$ cat src/rtl/multi_array_pkg.sv
// multi_array_pkg
// Shared definitions for the stream-to-array loader:
//   IDX_W(n)        index width needed to address n entries (at least 1 bit)
//   loader_state_t  LOAD while words are being accepted, FULL once the array is complete
//   OW_DEFAULT      default stored word / running sum width
package multi_array_pkg;

  localparam int OW_DEFAULT = 32;

  typedef enum logic {
    LOAD = 1'b0,
    FULL = 1'b1
  } loader_state_t;

  function automatic int IDX_W(input int n);
    return (n <= 1) ? 1 : $clog2(n);
  endfunction

endpackage

$ cat src/rtl/array_index_walker.sv
// array_index_walker
// Nested three-level wrap counter producing the row-major (i, j, k) write
// position, k innermost.
// Ports:
//   clk   clock, all state on the rising edge
//   rst   synchronous active-high reset, indices -> (0,0,0)
//   clr   synchronous restart, same effect as rst
//   step  advance to the next position
//   i/j/k current position
//   last  combinational, high while the position is (D0-1, D1-1, D2-1)
module array_index_walker
  import multi_array_pkg::*;
#(
  parameter int D0 = 2,
  parameter int D1 = 3,
  parameter int D2 = 4
) (
  input  logic                  clk,
  input  logic                  rst,
  input  logic                  clr,
  input  logic                  step,
  output logic [IDX_W(D0)-1:0]  i,
  output logic [IDX_W(D1)-1:0]  j,
  output logic [IDX_W(D2)-1:0]  k,
  output logic                  last
);

  localparam int W0 = IDX_W(D0);
  localparam int W1 = IDX_W(D1);
  localparam int W2 = IDX_W(D2);
  localparam logic [W0-1:0] I_MAX = W0'(D0 - 1);
  localparam logic [W1-1:0] J_MAX = W1'(D1 - 1);
  localparam logic [W2-1:0] K_MAX = W2'(D2 - 1);

  logic [W0-1:0] i_q, i_d;
  logic [W1-1:0] j_q, j_d;
  logic [W2-1:0] k_q, k_d;
  logic          k_wrap, j_wrap, i_wrap;

  assign k_wrap = (k_q == K_MAX);
  assign j_wrap = (j_q == J_MAX);
  assign i_wrap = (i_q == I_MAX);
  assign last   = i_wrap && j_wrap && k_wrap;

  // Carry ripples outward: k wraps first, then j, then i.
  always_comb begin
    i_d = i_q;
    j_d = j_q;
    k_d = k_q;
    if (step) begin
      if (k_wrap) begin
        k_d = '0;
        if (j_wrap) begin
          j_d = '0;
          i_d = i_wrap ? '0 : i_q + W0'(1);
        end else begin
          j_d = j_q + W1'(1);
        end
      end else begin
        k_d = k_q + W2'(1);
      end
    end
  end

  always_ff @(posedge clk) begin
    if (rst || clr) begin
      i_q <= '0;
      j_q <= '0;
      k_q <= '0;
    end else begin
      i_q <= i_d;
      j_q <= j_d;
      k_q <= k_d;
    end
  end

  assign i = i_q;
  assign j = j_q;
  assign k = k_q;

endmodule

$ cat src/rtl/multi_array_loader.sv
// multi_array_loader
// Accepts a valid/ready stream of IW-bit elements and writes them, extended
// to OW bits, into a D0 x D1 x D2 register array in row-major order (k
// innermost), keeping a running OW-bit sum of the stored words.
// Optional feature macro: MULTI_ARRAY_LOADER_SEXT_EN
//   defined   -> elements are sign-extended to OW bits
//   undefined -> elements are zero-extended
// Ports:
//   clk, rst            clock and synchronous active-high reset
//   in_valid/in_ready   stream handshake, in_data is the element
//   clear               restart pulse: empties the array and the sum
//   done                array completely loaded
//   sum                 running sum of stored words (wraps modulo 2^OW)
//   cur_i/cur_j/cur_k   position of the next write
//   rd_i/rd_j/rd_k      readback address, rd_data is the word there
//                       (0 when any index is out of range or during reset)
module multi_array_loader
  import multi_array_pkg::*;
#(
  parameter int D0 = 2,
  parameter int D1 = 3,
  parameter int D2 = 4,
  parameter int IW = 16,
  parameter int OW = OW_DEFAULT
) (
  input  logic                  clk,
  input  logic                  rst,
  input  logic                  in_valid,
  output logic                  in_ready,
  input  logic [IW-1:0]         in_data,
  input  logic                  clear,
  output logic                  done,
  output logic [OW-1:0]         sum,
  output logic [IDX_W(D0)-1:0]  cur_i,
  output logic [IDX_W(D1)-1:0]  cur_j,
  output logic [IDX_W(D2)-1:0]  cur_k,
  input  logic [IDX_W(D0)-1:0]  rd_i,
  input  logic [IDX_W(D1)-1:0]  rd_j,
  input  logic [IDX_W(D2)-1:0]  rd_k,
  output logic [OW-1:0]         rd_data
);

  localparam int W0    = IDX_W(D0);
  localparam int W1    = IDX_W(D1);
  localparam int W2    = IDX_W(D2);
  localparam int DEPTH = D0 * D1 * D2;
  localparam int AW    = IDX_W(DEPTH);

  loader_state_t  state_q;
  logic [OW-1:0]  sum_q;
  logic [OW-1:0]  mem_q [DEPTH];

  logic [W0-1:0]  wi;
  logic [W1-1:0]  wj;
  logic [W2-1:0]  wk;
  logic           w_last;
  logic           accept;
  logic [OW-1:0]  ext_data;
  logic [AW-1:0]  wr_addr;
  logic [AW-1:0]  rd_addr;
  logic           rd_in_range;

`ifdef MULTI_ARRAY_LOADER_SEXT_EN
  assign ext_data = OW'($signed(in_data));
`else
  assign ext_data = OW'(in_data);
`endif

  // clear takes priority over a simultaneous beat by dropping ready.
  assign in_ready = (state_q == LOAD) && !rst && !clear;
  assign accept   = in_valid && in_ready;

  array_index_walker #(
    .D0(D0),
    .D1(D1),
    .D2(D2)
  ) u_walker (
    .clk  (clk),
    .rst  (rst),
    .clr  (clear),
    .step (accept),
    .i    (wi),
    .j    (wj),
    .k    (wk),
    .last (w_last)
  );

  always_comb begin
    int a;
    a       = (int'(wi) * D1 + int'(wj)) * D2 + int'(wk);
    wr_addr = AW'(a);
  end

  always_comb begin
    int a;
    a           = (int'(rd_i) * D1 + int'(rd_j)) * D2 + int'(rd_k);
    rd_addr     = AW'(a);
    rd_in_range = (int'(rd_i) < D0) && (int'(rd_j) < D1) && (int'(rd_k) < D2);
  end

  // Control FSM: the last accepted beat moves LOAD -> FULL; only
  // clear or reset brings it back.
  always_ff @(posedge clk) begin
    if (rst || clear) begin
      state_q <= LOAD;
      sum_q   <= '0;
    end else if (accept) begin
      sum_q <= sum_q + ext_data;
      if (w_last) begin
        state_q <= FULL;
      end
    end
  end

  // Storage is a plain register array: restart must zero every word in
  // one cycle and readback is combinational.
  always_ff @(posedge clk) begin
    if (rst || clear) begin
      for (int n = 0; n < DEPTH; n++) begin
        mem_q[n] <= '0;
      end
    end else if (accept) begin
      mem_q[wr_addr] <= ext_data;
    end
  end

  // Outputs are forced to their restart values while reset is held, so
  // they read clean even before the first reset edge.
  assign done    = (state_q == FULL) && !rst;
  assign sum     = rst ? '0 : sum_q;
  assign cur_i   = rst ? '0 : wi;
  assign cur_j   = rst ? '0 : wj;
  assign cur_k   = rst ? '0 : wk;
  assign rd_data = (rst || !rd_in_range) ? '0 : mem_q[rd_addr];

endmodule

$ cat config.mk
export PLATFORM = asap7
export DESIGN_NAME = multi_array_loader
export DESIGN_NICKNAME = d
export VERILOG_FILES = /design/src/rtl/multi_array_pkg.sv /design/src/rtl/array_index_walker.sv /design/src/rtl/multi_array_loader.sv
export SDC_FILE = /design/constraint.sdc
export NUM_CORES = 1
export LEC_CHECK = 0
export ABC_AREA = 1
export BUFFER_PORTS_ARGS = -buffer_cell BUFx4_ASAP7_75t_R
export CAP_MARGIN = 20
export CORE_MARGIN = 1.5
export CORE_UTILIZATION = 60
export CORNER = BC
export DETAILED_ROUTE_END_ITERATION = 7
export HOLD_SLACK_MARGIN = 15.0
export PLACE_DENSITY = 0.85
export RECOVER_POWER = 50
export SYNTH_ARGS = -nofsm -noshare
export SYNTH_HDL_FRONTEND = slang
export SYNTH_SLANG_ARGS = --single-unit
export TNS_END_PERCENT = 50
$ cat constraint.sdc
# times in ps, capacitances in fF
create_clock -name clk -period 395 [get_ports clk]
set_input_delay 59.25 -clock clk [delete_from_list [all_inputs] [get_ports clk]]
set_output_delay 59.25 -clock clk [all_outputs]
set_load 1 [all_outputs]
$ cat asap7_excerpts/config.mk
# Some lines of asap7/config.mk
# A value set with ?= is a default, which the design's own settings replace.
export DONT_USE_CELLS          = *x1p*_ASAP7* *xp*_ASAP7*
export DONT_USE_CELLS          += SDF* ICG*
export IO_PLACER_H             ?= M4
export IO_PLACER_V             ?= M5
export PLACE_DENSITY ?= 0.60
export MIN_ROUTING_LAYER       ?= M2
export MIN_CLK_ROUTING_LAYER   ?= M4
export MAX_ROUTING_LAYER       ?= M7
$ cat asap7_excerpts/tech.lef
# Some lines of asap7/lef/asap7_tech_1x_201209.lef
LAYER M2
  TYPE ROUTING ;
  DIRECTION HORIZONTAL ;
  WIDTH 0.018 ;
  PITCH 0.045 0.036 ;
END M2
LAYER M3
  TYPE ROUTING ;
  DIRECTION VERTICAL ;
  PITCH 0.036 ;
  WIDTH 0.018 ;
END M3
LAYER M4
  TYPE ROUTING ;
  DIRECTION HORIZONTAL ;
  PITCH 0.048 ;
  WIDTH 0.024 ;
END M4
LAYER M5
  TYPE ROUTING ;
  DIRECTION VERTICAL ;
  PITCH 0.048 ;
  WIDTH 0.024 ;
END M5
LAYER M6
  TYPE ROUTING ;
  DIRECTION HORIZONTAL ;
  PITCH 0.064 ;
  WIDTH 0.032 ;
END M6
LAYER M7
  TYPE ROUTING ;
  DIRECTION VERTICAL ;
  PITCH 0.064 ;
  WIDTH 0.032 ;
  TYPE ROUTING ;
  DIRECTION VERTICAL ;
END M7
# Some lines of asap7/lef/asap7sc7p5t_28_R_1x_220121a.lef
SITE asap7sc7p5t
  CLASS CORE ;
  SIZE 0.054 BY 0.270 ;
END asap7sc7p5t
$ cat asap7_excerpts/setRC.tcl
# Some lines of asap7/setRC.tcl
# kohm/um and fF/um, for estimates until the routed wires are extracted.
set_layer_rc -layer M2 -resistance 4.62311E-02 -capacitance 1.84542E-01
set_layer_rc -layer M3 -resistance 3.63251E-02 -capacitance 1.53955E-01
set_layer_rc -layer M4 -resistance 2.03083E-02 -capacitance 1.89434E-01
set_layer_rc -layer M5 -resistance 1.93005E-02 -capacitance 1.71593E-01
set_layer_rc -layer M6 -resistance 1.18619E-02 -capacitance 1.76146E-01
set_layer_rc -layer M7 -resistance 1.25311E-02 -capacitance 1.47030E-01
set_wire_rc -signal -resistance 3.23151E-02 -capacitance 1.73323E-01
set_wire_rc -clock -resistance 5.13971E-02 -capacitance 1.44549E-01
$ cat asap7_excerpts/cells.lib
/* An excerpt, not the whole library; the values are those that the flow read. Cells: for some kinds
   of gate, the type with the most total area after synthesis of the first run. It also covers part
   of the worst setup path after synthesis of the first run. Delay tables are given for some arcs of
   that path, cut to the rows and columns near its slews and loads. The other tables are samples,
   cut to their first index points. All files have the units and conditions of the first. Everything
   else is left out. */
/* asap7/lib/NLDM/asap7sc7p5t_AO_RVT_FF_nldm_211120.lib.gz */
library (asap7sc7p5t_AO_RVT_FF_nldm_211120) {
  delay_model : table_lookup;
  capacitive_load_unit (1,ff);
  leakage_power_unit : "1pW";
  time_unit : "1ps";
  voltage_unit : "1V";
  nom_temperature : 0;
  nom_voltage : 0.77;
  operating_conditions (PVT_0P77V_0C) {
    process : 1;
    temperature : 0;
    voltage : 0.77;
  }
  lu_table_template (delay_template_7x7_x1) {
    variable_1 : input_net_transition;
    variable_2 : total_output_net_capacitance;
  }
  power_lut_template (power_template_7x7_x1) {
    variable_1 : input_transition_time;
    variable_2 : total_output_net_capacitance;
  }
  cell (AO21x1_ASAP7_75t_R) {
    area : 0.08748;
    leakage_power () {
      value : 82.0151;
    }
    pin (Y) {
      direction : output;
      function : "(A1 * A2) + (B)";
      timing () {
        related_pin : "A2";
        timing_sense : positive_unate;
        timing_type : combinational;
        cell_fall (delay_template_7x7_x1) {
          index_1 ("5, 10");
          index_2 ("0.72, 1.44, 2.88");
          values ( \
            "13.5205, 15.6911, 19.4653", \
            "14.8948, 17.0571, 20.8193" \
          );
        }
      }
      internal_power () {
        related_pin : "B";
        when : "(!A1 * !A2)";
        rise_power (power_template_7x7_x1) {
          index_1 ("5, 10");
          index_2 ("0.72, 1.44");
          values ( \
            "0.124563, 0.130423", \
            "0.118582, 0.123404" \
          );
        }
      }
    }
    pin (A1) {
      direction : input;
      capacitance : 0.620008;
    }
    pin (A2) {
      direction : input;
      capacitance : 0.634173;
    }
    pin (B) {
      direction : input;
      capacitance : 0.634463;
    }
  }
}
/* asap7/lib/NLDM/asap7sc7p5t_INVBUF_RVT_FF_nldm_220122.lib.gz */
library (asap7sc7p5t_INVBUF_RVT_FF_nldm_211120) {
  lu_table_template (delay_template_7x7_x1) {
    variable_1 : input_net_transition;
    variable_2 : total_output_net_capacitance;
  }
  cell (BUFx2_ASAP7_75t_R) {
    area : 0.0729;
    pin (Y) {
      direction : output;
      function : "A";
      timing () {
        related_pin : "A";
        timing_sense : positive_unate;
        timing_type : combinational;
        cell_fall (delay_template_7x7_x1) {
          index_1 ("5, 10, 20, 40");
          index_2 ("5.76, 11.52");
          values ( \
            "19.421, 26.363", \
            "21.0313, 27.9712", \
            "24.1683, 31.066", \
            "29.1814, 36.1697" \
          );
        }
      }
    }
    pin (A) {
      direction : input;
      capacitance : 0.577042;
    }
  }
  cell (INVx1_ASAP7_75t_R) {
    area : 0.04374;
    leakage_power () {
      value : 32.6162;
    }
    pin (Y) {
      direction : output;
      function : "!A";
    }
    pin (A) {
      direction : input;
      capacitance : 0.683716;
    }
  }
  cell (INVx2_ASAP7_75t_R) {
    area : 0.05832;
    pin (Y) {
      direction : output;
      function : "!A";
      timing () {
        related_pin : "A";
        timing_sense : negative_unate;
        timing_type : combinational;
        cell_fall (delay_template_7x7_x1) {
          index_1 ("20, 40, 80");
          index_2 ("1.44, 2.88, 5.76");
          values ( \
            "7.02784, 9.84565, 14.151", \
            "8.81972, 12.6278, 18.3764", \
            "10.8972, 15.9492, 23.5895" \
          );
        }
      }
    }
    pin (A) {
      direction : input;
      capacitance : 1.32045;
    }
  }
}
/* asap7/lib/NLDM/asap7sc7p5t_SIMPLE_RVT_FF_nldm_211120.lib.gz */
library (asap7sc7p5t_SIMPLE_RVT_FF_nldm_250407) {
  lu_table_template (delay_template_7x7) {
    variable_1 : input_net_transition;
    variable_2 : total_output_net_capacitance;
  }
  cell (NAND2x1_ASAP7_75t_R) {
    area : 0.08748;
    pin (Y) {
      direction : output;
      function : "(!A) + (!B)";
      timing () {
        related_pin : "B";
        timing_sense : negative_unate;
        timing_type : combinational;
        cell_rise (delay_template_7x7) {
          index_1 ("5, 10");
          index_2 ("0.72, 1.44");
          values ( \
            "6.22961, 8.31209", \
            "7.80387, 9.91639" \
          );
        }
      }
    }
    pin (A) {
      direction : input;
      capacitance : 1.07898;
    }
    pin (B) {
      direction : input;
      capacitance : 1.08055;
    }
  }
}
/* asap7/lib/NLDM/asap7sc7p5t_SEQ_RVT_FF_nldm_220123.lib */
library (asap7sc7p5t_SEQ_RVT_FF_nldm_220123) {
  power_lut_template (passive_power_template_7x1) {
    variable_1 : input_transition_time;
  }
  cell (DFFHQNx1_ASAP7_75t_R) {
    area : 0.2916;
    leakage_power () {
      value : 150.698;
    }
    pin (QN) {
      direction : output;
      function : "IQN";
    }
    pin (CLK) {
      direction : input;
      capacitance : 0.52201;
      internal_power () {
        when : "(!D * !QN)";
        fall_power (passive_power_template_7x1) {
          index_1 ("5, 10, 20");
          values ( \
            "0.729938, 0.724046, 0.718802" \
          );
        }
      }
    }
    pin (D) {
      direction : input;
      capacitance : 0.62135;
    }
    ff (IQN,IQNN) {
      clocked_on : "CLK";
      next_state : "!D";
    }
  }
}
# == The excerpt's cells in the synthesized netlist of the first run ==
# synth_cell_usage
cell_type,n,total_area_um2
DFFHQNx1,486,141.718
AO21x1,592,51.788
INVx1,510,22.307
BUFx2,265,19.318
NAND2x1,95,8.311
INVx2,4,0.233
other types (27),961,105.851
total,2913,349.526

# == Worst setup path after synthesis of the first run, arc by arc ==
# OpenSTA, ideal clock, no wires.
# synth_launch
kind,input to output
input_arrival_ps,59.2
# synth_path_arcs
cell_type,arc,edges,input_slew_ps,load_fF,cell_delay_ps
BUFx2,A to Y,rise to rise,0.0,6.51,18.7
INVx2,A to Y,rise to fall,22.2,5.31,13.9
BUFx3,A to Y,fall to fall,17.5,5.87,20.5
BUFx2,A to Y,fall to fall,13.1,6.34,22.7
AO21x1,B to Y,fall to fall,18.7,0.63,17.7
AO21x1,B to Y,fall to fall,7.1,0.63,15.2
AO21x1,A2 to Y,fall to fall,7.0,1.08,15.1
NAND2x1,B to Y,fall to rise,9.1,1.09,8.6
AOI21x1,A2 to Y,rise to fall,12.1,1.09,8.0
AOI21x1,A2 to Y,fall to rise,16.1,1.00,10.7
# synth_path_end
arrival_time_ps,210.5
t_required_ps,335.8
slack_ps,125.3

==> run_summary.xml, run 1 <==
<?xml version="1.0" encoding="UTF-8"?>
<metrics>
  <group name="critical_path">
    <metric name="worstSetupEndpointType" unit="">output port</metric>
    <metric name="critical_path_buf_inv_count" unit="">4</metric>
    <metric name="critPathTopFamily" unit="">buffers and inverters</metric>
    <metric name="worstRegToRegCells" unit="">5</metric>
    <metric name="critical_path_depth" unit="">10</metric>
    <metric name="timing.critical_path.cells" unit="">BUFx4 -&gt; BUFx6f -&gt; BUFx6f -&gt; AO21x1 -&gt; AO21x1 -&gt; AO21x1 -&gt; AOI21x1 -&gt; AOI21x1 -&gt; AOI21x1 -&gt; BUFx4</metric>
    <metric name="max_stage_delay" unit="ps">42</metric>
    <metric name="timing.setup.critical_path_class" unit="">input port to output port</metric>
    <metric name="critical_path.slowest_cell" unit="">BUFx6f</metric>
    <metric name="timing.critical_path.arrival" unit="ps">311</metric>
    <metric name="worst_path_required" unit="ps">336</metric>
    <metric name="critPathMaxFanout" unit="">61</metric>
    <metric name="critical_path.startpoint_type" unit="">input port</metric>
  </group>
  <group name="logic_synthesis">
    <metric name="syn-cell-area" unit="sq um">350</metric>
    <metric name="count_leader_synth" unit="">AO21x1</metric>
    <metric name="synth-seq-cells" unit="">486</metric>
    <metric name="synthFlopType" unit="">DFFHQNx1</metric>
    <metric name="post-synth-top-area-fraction" unit="%">40.5</metric>
    <metric name="synth_cell_type_count" unit="">33</metric>
    <metric name="synth.largest_area_cell" unit="">DFFHQNx1</metric>
    <metric name="ys_top_cells_by_area" unit="">DFFHQNx1, AO21x1, AO32x1, INVx1, BUFx2</metric>
    <metric name="asyncSetResetFlopFracSynth" unit="%">0</metric>
    <metric name="syn_avg_cell_area" unit="sq um">0.120</metric>
    <metric name="post_synthesis_sequential_area_ratio" unit="%">40.5</metric>
    <metric name="post_syn_instances" unit="">2913</metric>
    <metric name="synth_common_cells" unit="">AO21x1, INVx1, DFFHQNx1, AO32x1, BUFx2</metric>
    <metric name="synthesis.yosys.warnings" unit="">3</metric>
  </group>
  <group name="routing">
    <metric name="drtIter0Drc" unit="">1022</metric>
    <metric name="detailroute.wirelength.m4" unit="um">1270</metric>
    <metric name="route.detailed.vias_per_inst" unit="">8.98</metric>
    <metric name="num_vias" unit="">26600</metric>
    <metric name="detail_route.wl_per_cell" unit="um">2.84</metric>
    <metric name="drt.antenna.violating_nets" unit="">0</metric>
    <metric name="m2_length" unit="um">2500</metric>
    <metric name="m3_wirelength" unit="um">4350</metric>
    <metric name="dr.pass1.iters" unit="">5</metric>
    <metric name="drt-total-wl" unit="um">8420</metric>
    <metric name="remaining_drc_errors" unit="">0</metric>
  </group>
  <group name="clocking">
    <metric name="worstSkewPairLatency" unit="ps">79</metric>
    <metric name="clock-root-buffer" unit="">BUFx8</metric>
    <metric name="cts_tree" unit="">done</metric>
    <metric name="cts_made_buffers" unit="">25</metric>
    <metric name="clk_transition_reported_paths" unit="ps">15</metric>
    <metric name="clock_path_buffers" unit="">3</metric>
    <metric name="postCtsHoldBufs" unit="">0</metric>
    <metric name="h-tree-depth" unit="">1</metric>
    <metric name="cts_setup_buffers" unit="">0</metric>
    <metric name="cts_resized" unit="">0</metric>
    <metric name="clock-sinks" unit="">486</metric>
  </group>
  <group name="sta">
    <metric name="finalWorstPathRequiredPeriod" unit="ps">370</metric>
    <metric name="post-route-period-util" unit="%">93.8</metric>
    <metric name="totalNegativeSetupSlack" unit="ps">0</metric>
    <metric name="final_critical_path_setup_slack" unit="ps">24.7</metric>
    <metric name="finClkSkew" unit="ps">10.1</metric>
    <metric name="fmaxAchievable" unit="MHz">2700</metric>
    <metric name="hold_viol_final" unit="">0</metric>
    <metric name="grt_setup_unrepaired" unit="">false</metric>
    <metric name="report.final.slew_viol_count" unit="">0</metric>
    <metric name="worstMarginPinSlew" unit="ps">227</metric>
    <metric name="setup-violations-final" unit="">0</metric>
    <metric name="slew_headroom" unit="%">29.2</metric>
  </group>
  <group name="place">
    <metric name="gpl.final_weighted_congestion" unit="">0.608</metric>
    <metric name="port_buffers" unit="">79</metric>
    <metric name="hpwl" unit="um">5280</metric>
    <metric name="detailedPlace.worstSlack" unit="ps">61.3</metric>
    <metric name="placed_cells_incl_taps" unit="">2921</metric>
  </group>
  <group name="floorplanning">
    <metric name="placeableCoreArea" unit="sq um">572</metric>
    <metric name="die_width" unit="um">27.1</metric>
    <metric name="design.portCount" unit="">96</metric>
    <metric name="floorplan.initialDensity" unit="%">61.1</metric>
    <metric name="die_height" unit="um">27.1</metric>
    <metric name="die_area" unit="sq um">736</metric>
    <metric name="row_count" unit="">88</metric>
  </group>
  <group name="grt">
    <metric name="track_usage" unit="%">13.2</metric>
    <metric name="globalRoute.totalOverflow" unit="">0</metric>
    <metric name="first_global_vias" unit="">23500</metric>
    <metric name="grt_first_pass_wirelength" unit="um">12700</metric>
    <metric name="grt_max_degree" unit="">103</metric>
  </group>
  <group name="finish">
    <metric name="area_occupied_by_registers" unit="sq um">142</metric>
    <metric name="final_cells" unit="">2966</metric>
    <metric name="insertedDiodeCount" unit="">0</metric>
    <metric name="drive_gt1_share" unit="%">11.0</metric>
    <metric name="multi_input_comb_area" unit="sq um">162</metric>
    <metric name="areaGrowthSynthToFinish" unit="%">1.69</metric>
    <metric name="final_nets" unit="">2798</metric>
    <metric name="n_fill_cell" unit="">2685</metric>
  </group>
  <group name="worst_hold_path">
    <metric name="min_path_type" unit="">input port to flop</metric>
    <metric name="hold-path-cell-count" unit="">2</metric>
  </group>
  <group name="pwr">
    <metric name="power.ir.vdd_worst" unit="mV">4.40</metric>
    <metric name="total_leakage_power" unit="nW">213</metric>
    <metric name="cellPowerDensity" unit="mW/mm^2">10400</metric>
  </group>
  <group name="outcome">
    <metric name="outcome" unit="">complete, no violations</metric>
  </group>
  <group name="run">
    <metric name="max_cap_check_violation_count" unit="">0</metric>
  </group>
</metrics>
[through the flow]
step | area (sq um) | hold WS [ps] | power [mW] | util [%]
floorplan | 350 | 41.6 | 2.32 | -
global placement | 345 | 42.7 | 2.38 | 60.3
detailed placement | 345 | 42.9 | 2.38 | 60.3
CTS | 356 | 17.4 | 3.68 | 62.2
global route | 355 | 17.2 | 3.74 | 62.1
finish | 355 | 19.2 | 3.69 | 62.1
[path summary, 6_finish.rpt]
kind	startpoint	end	slack (ps)
worst min-delay path	in_data[12]	mem_q[24][12]	19
worst max-delay path	rd_k[1]	rd_data[10]	25
worst min register to register	mem_q[8][12]	mem_q[8][12]	43
worst max register to register	state_q	mem_q[7][1]	40
[logic make-up (layout without fill, tap and decap cells)]
| group | Yosys count | count (layout) | share of synthesized area, % |
|---|---|---|---|
| AND/OR/NAND/NOR | 332 | 332 | 8.53 |
| adder cells (fa/ha/maj) | 1 | 1 | 0.0584 |
| AO/OA/AOI/OAI | 1234 | 1234 | 36.0 |
| flip-flops | 486 | 486 | 40.5 |
| other | 1 | 16 | 0.0125 |
| XOR/XNOR | 39 | 39 | 1.79 |
| buffers and inverters | 820 | 682 | 13.1 |
[worst reg2reg max path, stage delays in order (launching register included)]
cell and delay, ps:
DFFHQNx1 50, AND3x4 44, AND3x2 43, BUFx2 68, BUFx2 101, AO32x1 35
[final cells by class]
type | count | share of cell area [%]
tie | 16 | 0.197
inverter | 514 | 6.35
clock buffer | 35 | 2.57
tap | 176 | 1.44
multi-input combinational | 1606 | 45.6
timing repair buffer | 123 | 3.53
clock inverter | 10 | 0.459
sequential | 486 | 39.9
[registers in the layout, summed over array words and instances, names as in the netlist]
signal,count
mem_q,448
sum_q,32
u_walker.j,2
u_walker.k,2
state_q,1
u_walker.i,1
[per-layer routing]
metal	GRT usage, %	part of all wire [%]	vias to the layer above
M7	0	0	-
M2	29.1	30	14100
M4	2.52	15	270
M3	29.1	52	2602
M5	2.96	3.4	2
M1	-	-	9691
M6	0	0.071	0
[cells in the final DEF, fill, tap and decap left out, drive strengths merged, types with 2 or more instances in the layout]
| master | count |
|---|---|
| INV | 522 |
| XNOR2 | 11 |
| OR4 | 2 |
| AND2 | 20 |
| DFFHQN | 486 |
| AOI21 | 120 |
| AO32 | 385 |
| CKINVDC | 2 |
| OAI21 | 67 |
| OR5 | 2 |
| AND4 | 5 |
| NOR2 | 177 |
| AOI211 | 2 |
| OR2 | 2 |
| AND3 | 23 |
| NOR3 | 3 |
| AO21 | 592 |
| NAND2 | 95 |
| XOR2 | 28 |
| TIELO | 16 |
| BUF | 158 |
| OA21 | 68 |
[report_power, final]
| group | internal (mW) | switching, mW |
|---|---|---|
| clock network | 0.675 | 0.691 |
| registers | 1.86 | 0.00910 |
| logic | 0.175 | 0.282 |
(Power assumes the default switching activity.)
==> run 2: changes to the inputs <==
--- a/config.mk
+++ b/config.mk
@@ -9,11 +9,11 @@
 export BUFFER_PORTS_ARGS = -buffer_cell BUFx4_ASAP7_75t_R
 export CAP_MARGIN = 20
 export CORE_MARGIN = 1.5
-export CORE_UTILIZATION = 60
+export CORE_UTILIZATION = 67
 export CORNER = BC
 export DETAILED_ROUTE_END_ITERATION = 7
 export HOLD_SLACK_MARGIN = 15.0
-export PLACE_DENSITY = 0.85
+export PLACE_DENSITY_LB_ADDON = 0.08
 export RECOVER_POWER = 50
 export SYNTH_ARGS = -nofsm -noshare
 export SYNTH_HDL_FRONTEND = slang
==> run_summary.xml, run 2 (synthesis results as in run 1) <==
<?xml version="1.0" encoding="UTF-8"?>
<metrics>
  <group name="worst_hold_path">
    <metric name="min_path_type" unit="">input port to flop</metric>
  </group>
  <group name="clocking">
    <metric name="worstSkewPairLatency" unit="ps">73</metric>
    <metric name="cts_setup_buffers" unit="">0</metric>
    <metric name="postCtsHoldBufs" unit="">0</metric>
    <metric name="cts_resized" unit="">0</metric>
    <metric name="clock-root-buffer" unit="">BUFx8</metric>
    <metric name="clock-sinks" unit="">486</metric>
    <metric name="h-tree-depth" unit="">1</metric>
    <metric name="cts_tree" unit="">done</metric>
    <metric name="clk_transition_reported_paths" unit="ps">21</metric>
    <metric name="cts_made_buffers" unit="">25</metric>
    <metric name="clock_path_buffers" unit="">3</metric>
  </group>
  <group name="sta">
    <metric name="finClkSkew" unit="ps">7.34</metric>
    <metric name="finalWorstPathRequiredPeriod" unit="ps">356</metric>
    <metric name="hold_viol_final" unit="">0</metric>
    <metric name="worstMarginPinSlew" unit="ps">228</metric>
    <metric name="slew_headroom" unit="%">28.8</metric>
    <metric name="totalNegativeSetupSlack" unit="ps">0</metric>
    <metric name="post-route-period-util" unit="%">90.0</metric>
    <metric name="fmaxAchievable" unit="MHz">2810</metric>
    <metric name="setup-violations-final" unit="">0</metric>
    <metric name="report.final.slew_viol_count" unit="">0</metric>
    <metric name="grt_setup_unrepaired" unit="">false</metric>
  </group>
  <group name="routing">
    <metric name="route.detailed.vias_per_inst" unit="">8.90</metric>
    <metric name="dr.pass1.iters" unit="">4</metric>
    <metric name="num_vias" unit="">26400</metric>
    <metric name="drt-total-wl" unit="um">8280</metric>
    <metric name="drtIter0Drc" unit="">859</metric>
    <metric name="detail_route.wl_per_cell" unit="um">2.79</metric>
    <metric name="drt.antenna.violating_nets" unit="">0</metric>
    <metric name="remaining_drc_errors" unit="">0</metric>
  </group>
  <group name="finish">
    <metric name="leading_cell_type_in_the_layout_fill_and_taps_excluded" unit="">AO21x1</metric>
    <metric name="insertedDiodeCount" unit="">0</metric>
    <metric name="area_occupied_by_registers" unit="sq um">142</metric>
    <metric name="final_nets" unit="">2803</metric>
    <metric name="multi_input_comb_area" unit="sq um">162</metric>
    <metric name="largest_regs" unit="">mem_q (448), sum_q (32)</metric>
    <metric name="drive_gt1_share" unit="%">11.1</metric>
    <metric name="flip_flop_count_of_the_largest_register_after_layout" unit="">448</metric>
    <metric name="top_register" unit="">mem_q</metric>
    <metric name="n_fill_cell" unit="">2758</metric>
    <metric name="most-common-layout-cells" unit="">AO21x1, INVx1, DFFHQNx1</metric>
    <metric name="final_cells" unit="">2963</metric>
    <metric name="areaGrowthSynthToFinish" unit="%">1.56</metric>
  </group>
  <group name="floorplanning">
    <metric name="die_height" unit="um">25.8</metric>
    <metric name="row_count" unit="">84</metric>
    <metric name="die_width" unit="um">25.8</metric>
    <metric name="floorplan.initialDensity" unit="%">67.6</metric>
    <metric name="placeableCoreArea" unit="sq um">517</metric>
    <metric name="design.portCount" unit="">96</metric>
    <metric name="die_area" unit="sq um">668</metric>
  </group>
  <group name="grt">
    <metric name="globalRoute.totalOverflow" unit="">0</metric>
    <metric name="track_usage" unit="%">14.3</metric>
    <metric name="grt_first_pass_wirelength" unit="um">12500</metric>
    <metric name="first_global_vias" unit="">23000</metric>
    <metric name="grt_max_degree" unit="">111</metric>
  </group>
  <group name="critical_path">
    <metric name="cp-endpoint" unit="">rd_data[14]</metric>
    <metric name="worst_path_required" unit="ps">336</metric>
    <metric name="critical_path_depth" unit="">9</metric>
    <metric name="rr_startpoint" unit="">state_q</metric>
    <metric name="max_stage_delay" unit="ps">36</metric>
    <metric name="worstRegToRegCells" unit="">5</metric>
    <metric name="critical_path.reg2reg.endpoint" unit="">mem_q[6][11]</metric>
    <metric name="critical_path.startpoint_type" unit="">input port</metric>
    <metric name="worstSetupEndpointType" unit="">output port</metric>
    <metric name="timing.critical_path.arrival" unit="ps">296</metric>
    <metric name="critical_path.slowest_cell" unit="">AO21x1</metric>
    <metric name="timing.setup.critical_path_class" unit="">input port to output port</metric>
    <metric name="critPathLaunch" unit="">rd_k[0]</metric>
    <metric name="critPathMaxFanout" unit="">110</metric>
    <metric name="timing.critical_path.mode_cell" unit="">AO21x1</metric>
    <metric name="timing.critical_path.cells" unit="">BUFx4 -&gt; BUFx6f -&gt; AO21x1 -&gt; AO21x1 -&gt; AO21x1 -&gt; NAND2x1 -&gt; AOI21x1 -&gt; AOI21x1 -&gt; BUFx4</metric>
    <metric name="critical_path_buf_inv_count" unit="">3</metric>
    <metric name="r2r_setup_slack" unit="ps">43</metric>
    <metric name="critPathTopFamily" unit="">compound AO/OA/AOI/OAI gates</metric>
  </group>
  <group name="outcome">
    <metric name="outcome" unit="">complete, no violations</metric>
  </group>
  <group name="place">
    <metric name="port_buffers" unit="">79</metric>
    <metric name="placed_cells_incl_taps" unit="">2918</metric>
    <metric name="gpl.final_weighted_congestion" unit="">0.583</metric>
    <metric name="hpwl" unit="um">5120</metric>
  </group>
  <group name="pwr">
    <metric name="power.ir.vdd_worst" unit="mV">4.98</metric>
    <metric name="clock_power_share" unit="%">36.3</metric>
    <metric name="total_leakage_power" unit="nW">213</metric>
    <metric name="cellPowerDensity" unit="mW/mm^2">10300</metric>
    <metric name="seq_power_share" unit="%">51.2</metric>
    <metric name="power.switching" unit="mW">0.956</metric>
    <metric name="internal-power" unit="mW">2.69</metric>
    <metric name="power.share.combinational" unit="%">12.5</metric>
    <metric name="power.share.switching" unit="%">26.2</metric>
  </group>
  <group name="run">
    <metric name="max_cap_check_violation_count" unit="">0</metric>
  </group>
</metrics>
-- run 2: cell type report --
class	instances	area share (%)
multi-input cells	1606	45.7
flip-flops and latches	486	39.9
inverters	514	6.36
repair buffers	128	3.62
clock buffers	38	2.61
well taps	168	1.38
clock inverters	7	0.251
tie cells	16	0.197
-- run 2: power groups by stage --
stage          clock, mW  sequential, mW  combinational [mW]
2_1_floorplan          0            1.93               0.395
3_3_place_gp           0            1.93               0.447
3_5_place_dp           0            1.93               0.450
4_1_cts             1.32            1.87               0.450
6_report            1.32            1.87               0.457
5_1_grt             1.37            1.87               0.470
-- run 2: metal layers --
metal	global-route usage [%]	wire [um]	up-vias
M7	0	0	-
M6	0	0	0
M5	1.93	170	0
M4	2.77	1190	147
M3	29.9	4080	2213
M2	34.6	2840	14300
M1	-	-	9701
-- run 2: worst min path at each step --
stage                       startpoint      endpoint  slack [ps]  cells after the start
final                       in_data[8]  mem_q[22][8]          22                      2
after global placement    mem_q[8][14]  mem_q[8][14]          43                      2
after detailed placement  mem_q[8][10]  mem_q[8][10]          43                      2
after floorplan                state_q       state_q          42                      1
after global routing        in_data[9]  mem_q[24][9]          19                      2
after CTS                   in_data[9]  mem_q[24][9]          21                      2
-- run 2: stage by stage --
step	util [%]	total power [mW]	hold WS, ps	setup slack (ps)	cell area, sq um
after floorplan	-	2.32	41.6	125	350
after global placement	66.8	2.38	42.7	59.9	345
after detailed placement	66.8	2.38	43.0	58.7	345
after CTS	68.7	3.64	21.1	58.7	355
after global routing	68.7	3.70	18.5	33.2	355
final	68.7	3.65	22.0	39.5	355
==> run 3: changes to the inputs <==
--- a/config.mk
+++ b/config.mk
@@ -8,8 +8,7 @@
 export ABC_AREA = 1
 export BUFFER_PORTS_ARGS = -buffer_cell BUFx4_ASAP7_75t_R
 export CAP_MARGIN = 20
-export CORE_MARGIN = 1.5
-export CORE_UTILIZATION = 67
+export CORE_UTILIZATION = 47
 export CORNER = BC
 export DETAILED_ROUTE_END_ITERATION = 7
 export HOLD_SLACK_MARGIN = 15.0
==> run_summary.xml, run 3 (synthesis results as in run 1) <==
<?xml version="1.0" encoding="UTF-8"?>
<metrics>
  <group name="outcome">
    <metric name="outcome" unit="">complete, no violations</metric>
  </group>
  <group name="place">
    <metric name="detailedPlace.worstSlack" unit="ps">40.4</metric>
    <metric name="placed_cells_incl_taps" unit="">3004</metric>
    <metric name="hpwl" unit="um">5770</metric>
    <metric name="gpl.final_weighted_congestion" unit="">0.569</metric>
    <metric name="port_buffers" unit="">79</metric>
    <metric name="dpl-instance-area" unit="sq um">348</metric>
  </group>
  <group name="run">
    <metric name="max_cap_check_violation_count" unit="">0</metric>
  </group>
  <group name="routing">
    <metric name="num_vias" unit="">26400</metric>
    <metric name="detail_route.wl_per_cell" unit="um">3.09</metric>
    <metric name="drt.antenna.violating_nets" unit="">0</metric>
    <metric name="route.detailed.vias_per_inst" unit="">8.64</metric>
    <metric name="m3_wirelength" unit="um">4550</metric>
    <metric name="remaining_drc_errors" unit="">0</metric>
    <metric name="dr.pass1.iters" unit="">4</metric>
    <metric name="drt-total-wl" unit="um">9430</metric>
    <metric name="m2_length" unit="um">3700</metric>
    <metric name="detailroute.wirelength.m4" unit="um">1050</metric>
    <metric name="drtIter0Drc" unit="">732</metric>
  </group>
  <group name="clocking">
    <metric name="postCtsHoldBufs" unit="">0</metric>
    <metric name="cts_resized" unit="">0</metric>
    <metric name="cts_tree" unit="">done</metric>
    <metric name="cts_made_buffers" unit="">27</metric>
    <metric name="worstSkewPairLatency" unit="ps">75</metric>
    <metric name="clock_path_buffers" unit="">3</metric>
    <metric name="clock-root-buffer" unit="">BUFx8</metric>
    <metric name="clk_transition_reported_paths" unit="ps">14</metric>
    <metric name="cts_setup_buffers" unit="">0</metric>
    <metric name="h-tree-depth" unit="">1</metric>
    <metric name="clock-sinks" unit="">486</metric>
  </group>
  <group name="sta">
    <metric name="setup-violations-final" unit="">0</metric>
    <metric name="fmaxAchievable" unit="MHz">2750</metric>
    <metric name="totalNegativeSetupSlack" unit="ps">0</metric>
    <metric name="post-route-period-util" unit="%">91.9</metric>
    <metric name="worstMarginPinSlew" unit="ps">199</metric>
    <metric name="finClkSkew" unit="ps">7.82</metric>
    <metric name="grt_setup_unrepaired" unit="">false</metric>
    <metric name="finalWorstPathRequiredPeriod" unit="ps">363</metric>
    <metric name="final_critical_path_setup_slack" unit="ps">31.9</metric>
    <metric name="slew_headroom" unit="%">37.7</metric>
    <metric name="hold_viol_final" unit="">0</metric>
    <metric name="report.final.slew_viol_count" unit="">0</metric>
  </group>
  <group name="floorplanning">
    <metric name="row_count" unit="">100</metric>
    <metric name="die_area" unit="sq um">857</metric>
    <metric name="placeableCoreArea" unit="sq um">735</metric>
    <metric name="die_width" unit="um">29.3</metric>
    <metric name="floorplan.initialDensity" unit="%">47.6</metric>
    <metric name="design.portCount" unit="">96</metric>
    <metric name="die_height" unit="um">29.3</metric>
  </group>
  <group name="critical_path">
    <metric name="timing.critical_path.arrival" unit="ps">304</metric>
    <metric name="critical_path.reg2reg.endpoint" unit="">mem_q[26][7]</metric>
    <metric name="cp-endpoint" unit="">rd_data[12]</metric>
    <metric name="critPathLaunch" unit="">rd_k[1]</metric>
    <metric name="worstSetupEndpointType" unit="">output port</metric>
    <metric name="r2r_setup_slack" unit="ps">43</metric>
    <metric name="rr_startpoint" unit="">state_q</metric>
    <metric name="worstRegToRegCells" unit="">6</metric>
    <metric name="critical_path.startpoint_type" unit="">input port</metric>
    <metric name="critPathMaxFanout" unit="">33</metric>
    <metric name="timing.setup.critical_path_class" unit="">input port to output port</metric>
    <metric name="worst_path_required" unit="ps">336</metric>
  </group>
  <group name="finish">
    <metric name="insertedDiodeCount" unit="">0</metric>
    <metric name="largest_regs" unit="">mem_q (448), sum_q (32)</metric>
    <metric name="final_nets" unit="">2808</metric>
    <metric name="leading_cell_type_in_the_layout_fill_and_taps_excluded" unit="">AO21x1</metric>
    <metric name="most-common-layout-cells" unit="">AO21x1, INVx1, DFFHQNx1</metric>
    <metric name="areaGrowthSynthToFinish" unit="%">2.75</metric>
    <metric name="flip_flop_count_of_the_largest_register_after_layout" unit="">448</metric>
    <metric name="drive_gt1_share" unit="%">11.3</metric>
    <metric name="final_cells" unit="">3053</metric>
    <metric name="fin_area" unit="sq um">359</metric>
    <metric name="top_register" unit="">mem_q</metric>
  </group>
  <group name="grt">
    <metric name="first_global_vias" unit="">22700</metric>
    <metric name="track_usage" unit="%">12.7</metric>
    <metric name="grt_max_degree" unit="">69</metric>
    <metric name="globalRoute.totalOverflow" unit="">0</metric>
    <metric name="grt_first_pass_wirelength" unit="um">13700</metric>
  </group>
  <group name="pwr">
    <metric name="power.ir.vdd_worst" unit="mV">6.81</metric>
    <metric name="total_power" unit="mW">3.75</metric>
    <metric name="total_leakage_power" unit="nW">215</metric>
    <metric name="cellPowerDensity" unit="mW/mm^2">10500</metric>
  </group>
  <group name="worst_hold_path">
    <metric name="min_path_type" unit="">input port to flop</metric>
  </group>
</metrics>
## run 3: metrics by stage
step | utilization (%) | hold slack [ps]
after detailed placement | 47.4 | 42.9
after floorplan | - | 41.6
after CTS | 48.9 | 19.0
after global routing | 48.9 | 17.9
final | 48.9 | 22.9
after global placement | 47.4 | 42.7
## run 3: worst min path at each step
stage                        startpoint       endpoint  slack (ps)  cells past startpoint
after CTS                    in_data[0]   mem_q[24][0]          19                      2
after floorplan                 state_q        state_q          42                      1
after global routing         in_data[0]   mem_q[24][0]          18                      2
after global placement     mem_q[12][2]   mem_q[12][2]          43                      2
final                        in_data[0]   mem_q[24][0]          23                      2
after detailed placement  mem_q[16][12]  mem_q[16][12]          43                      2
## run 3: cell type report
class	count	area, sq um
clock buffers	42	10.2
clock inverters	7	0.933
fillers	3831	376
inverters	514	22.6
multi-input cells	1606	162
flip-flops and latches	486	142
well taps	251	7.32
tie cells	16	0.700
repair buffers	131	13.6
## run 3: per-layer routing
layer / vias to the layer above / global-route usage [%]
M1: 9713 / -
M2: 14700 / 31.8
M3: 1805 / 25.7
M4: 137 / 2.71
M5: 4 / 1.39
M6: 0 / 0
M7: - / 0
## run 3: where the power goes
group          switching, mW  leakage [nW]  internal, mW
clock                  0.688          10.6         0.729
combinational          0.291           124         0.176
sequential           0.00889          79.5          1.86
## run 3: critical path, stage by stage
cell,delay (ps)
BUFx4,32
INVx3,32
BUFx6f,27
AO21x1,26
AO21x1,16
AO21x1,18
AOI21x1,13
OAI21x1,12
AOI21x1,19
BUFx4,22
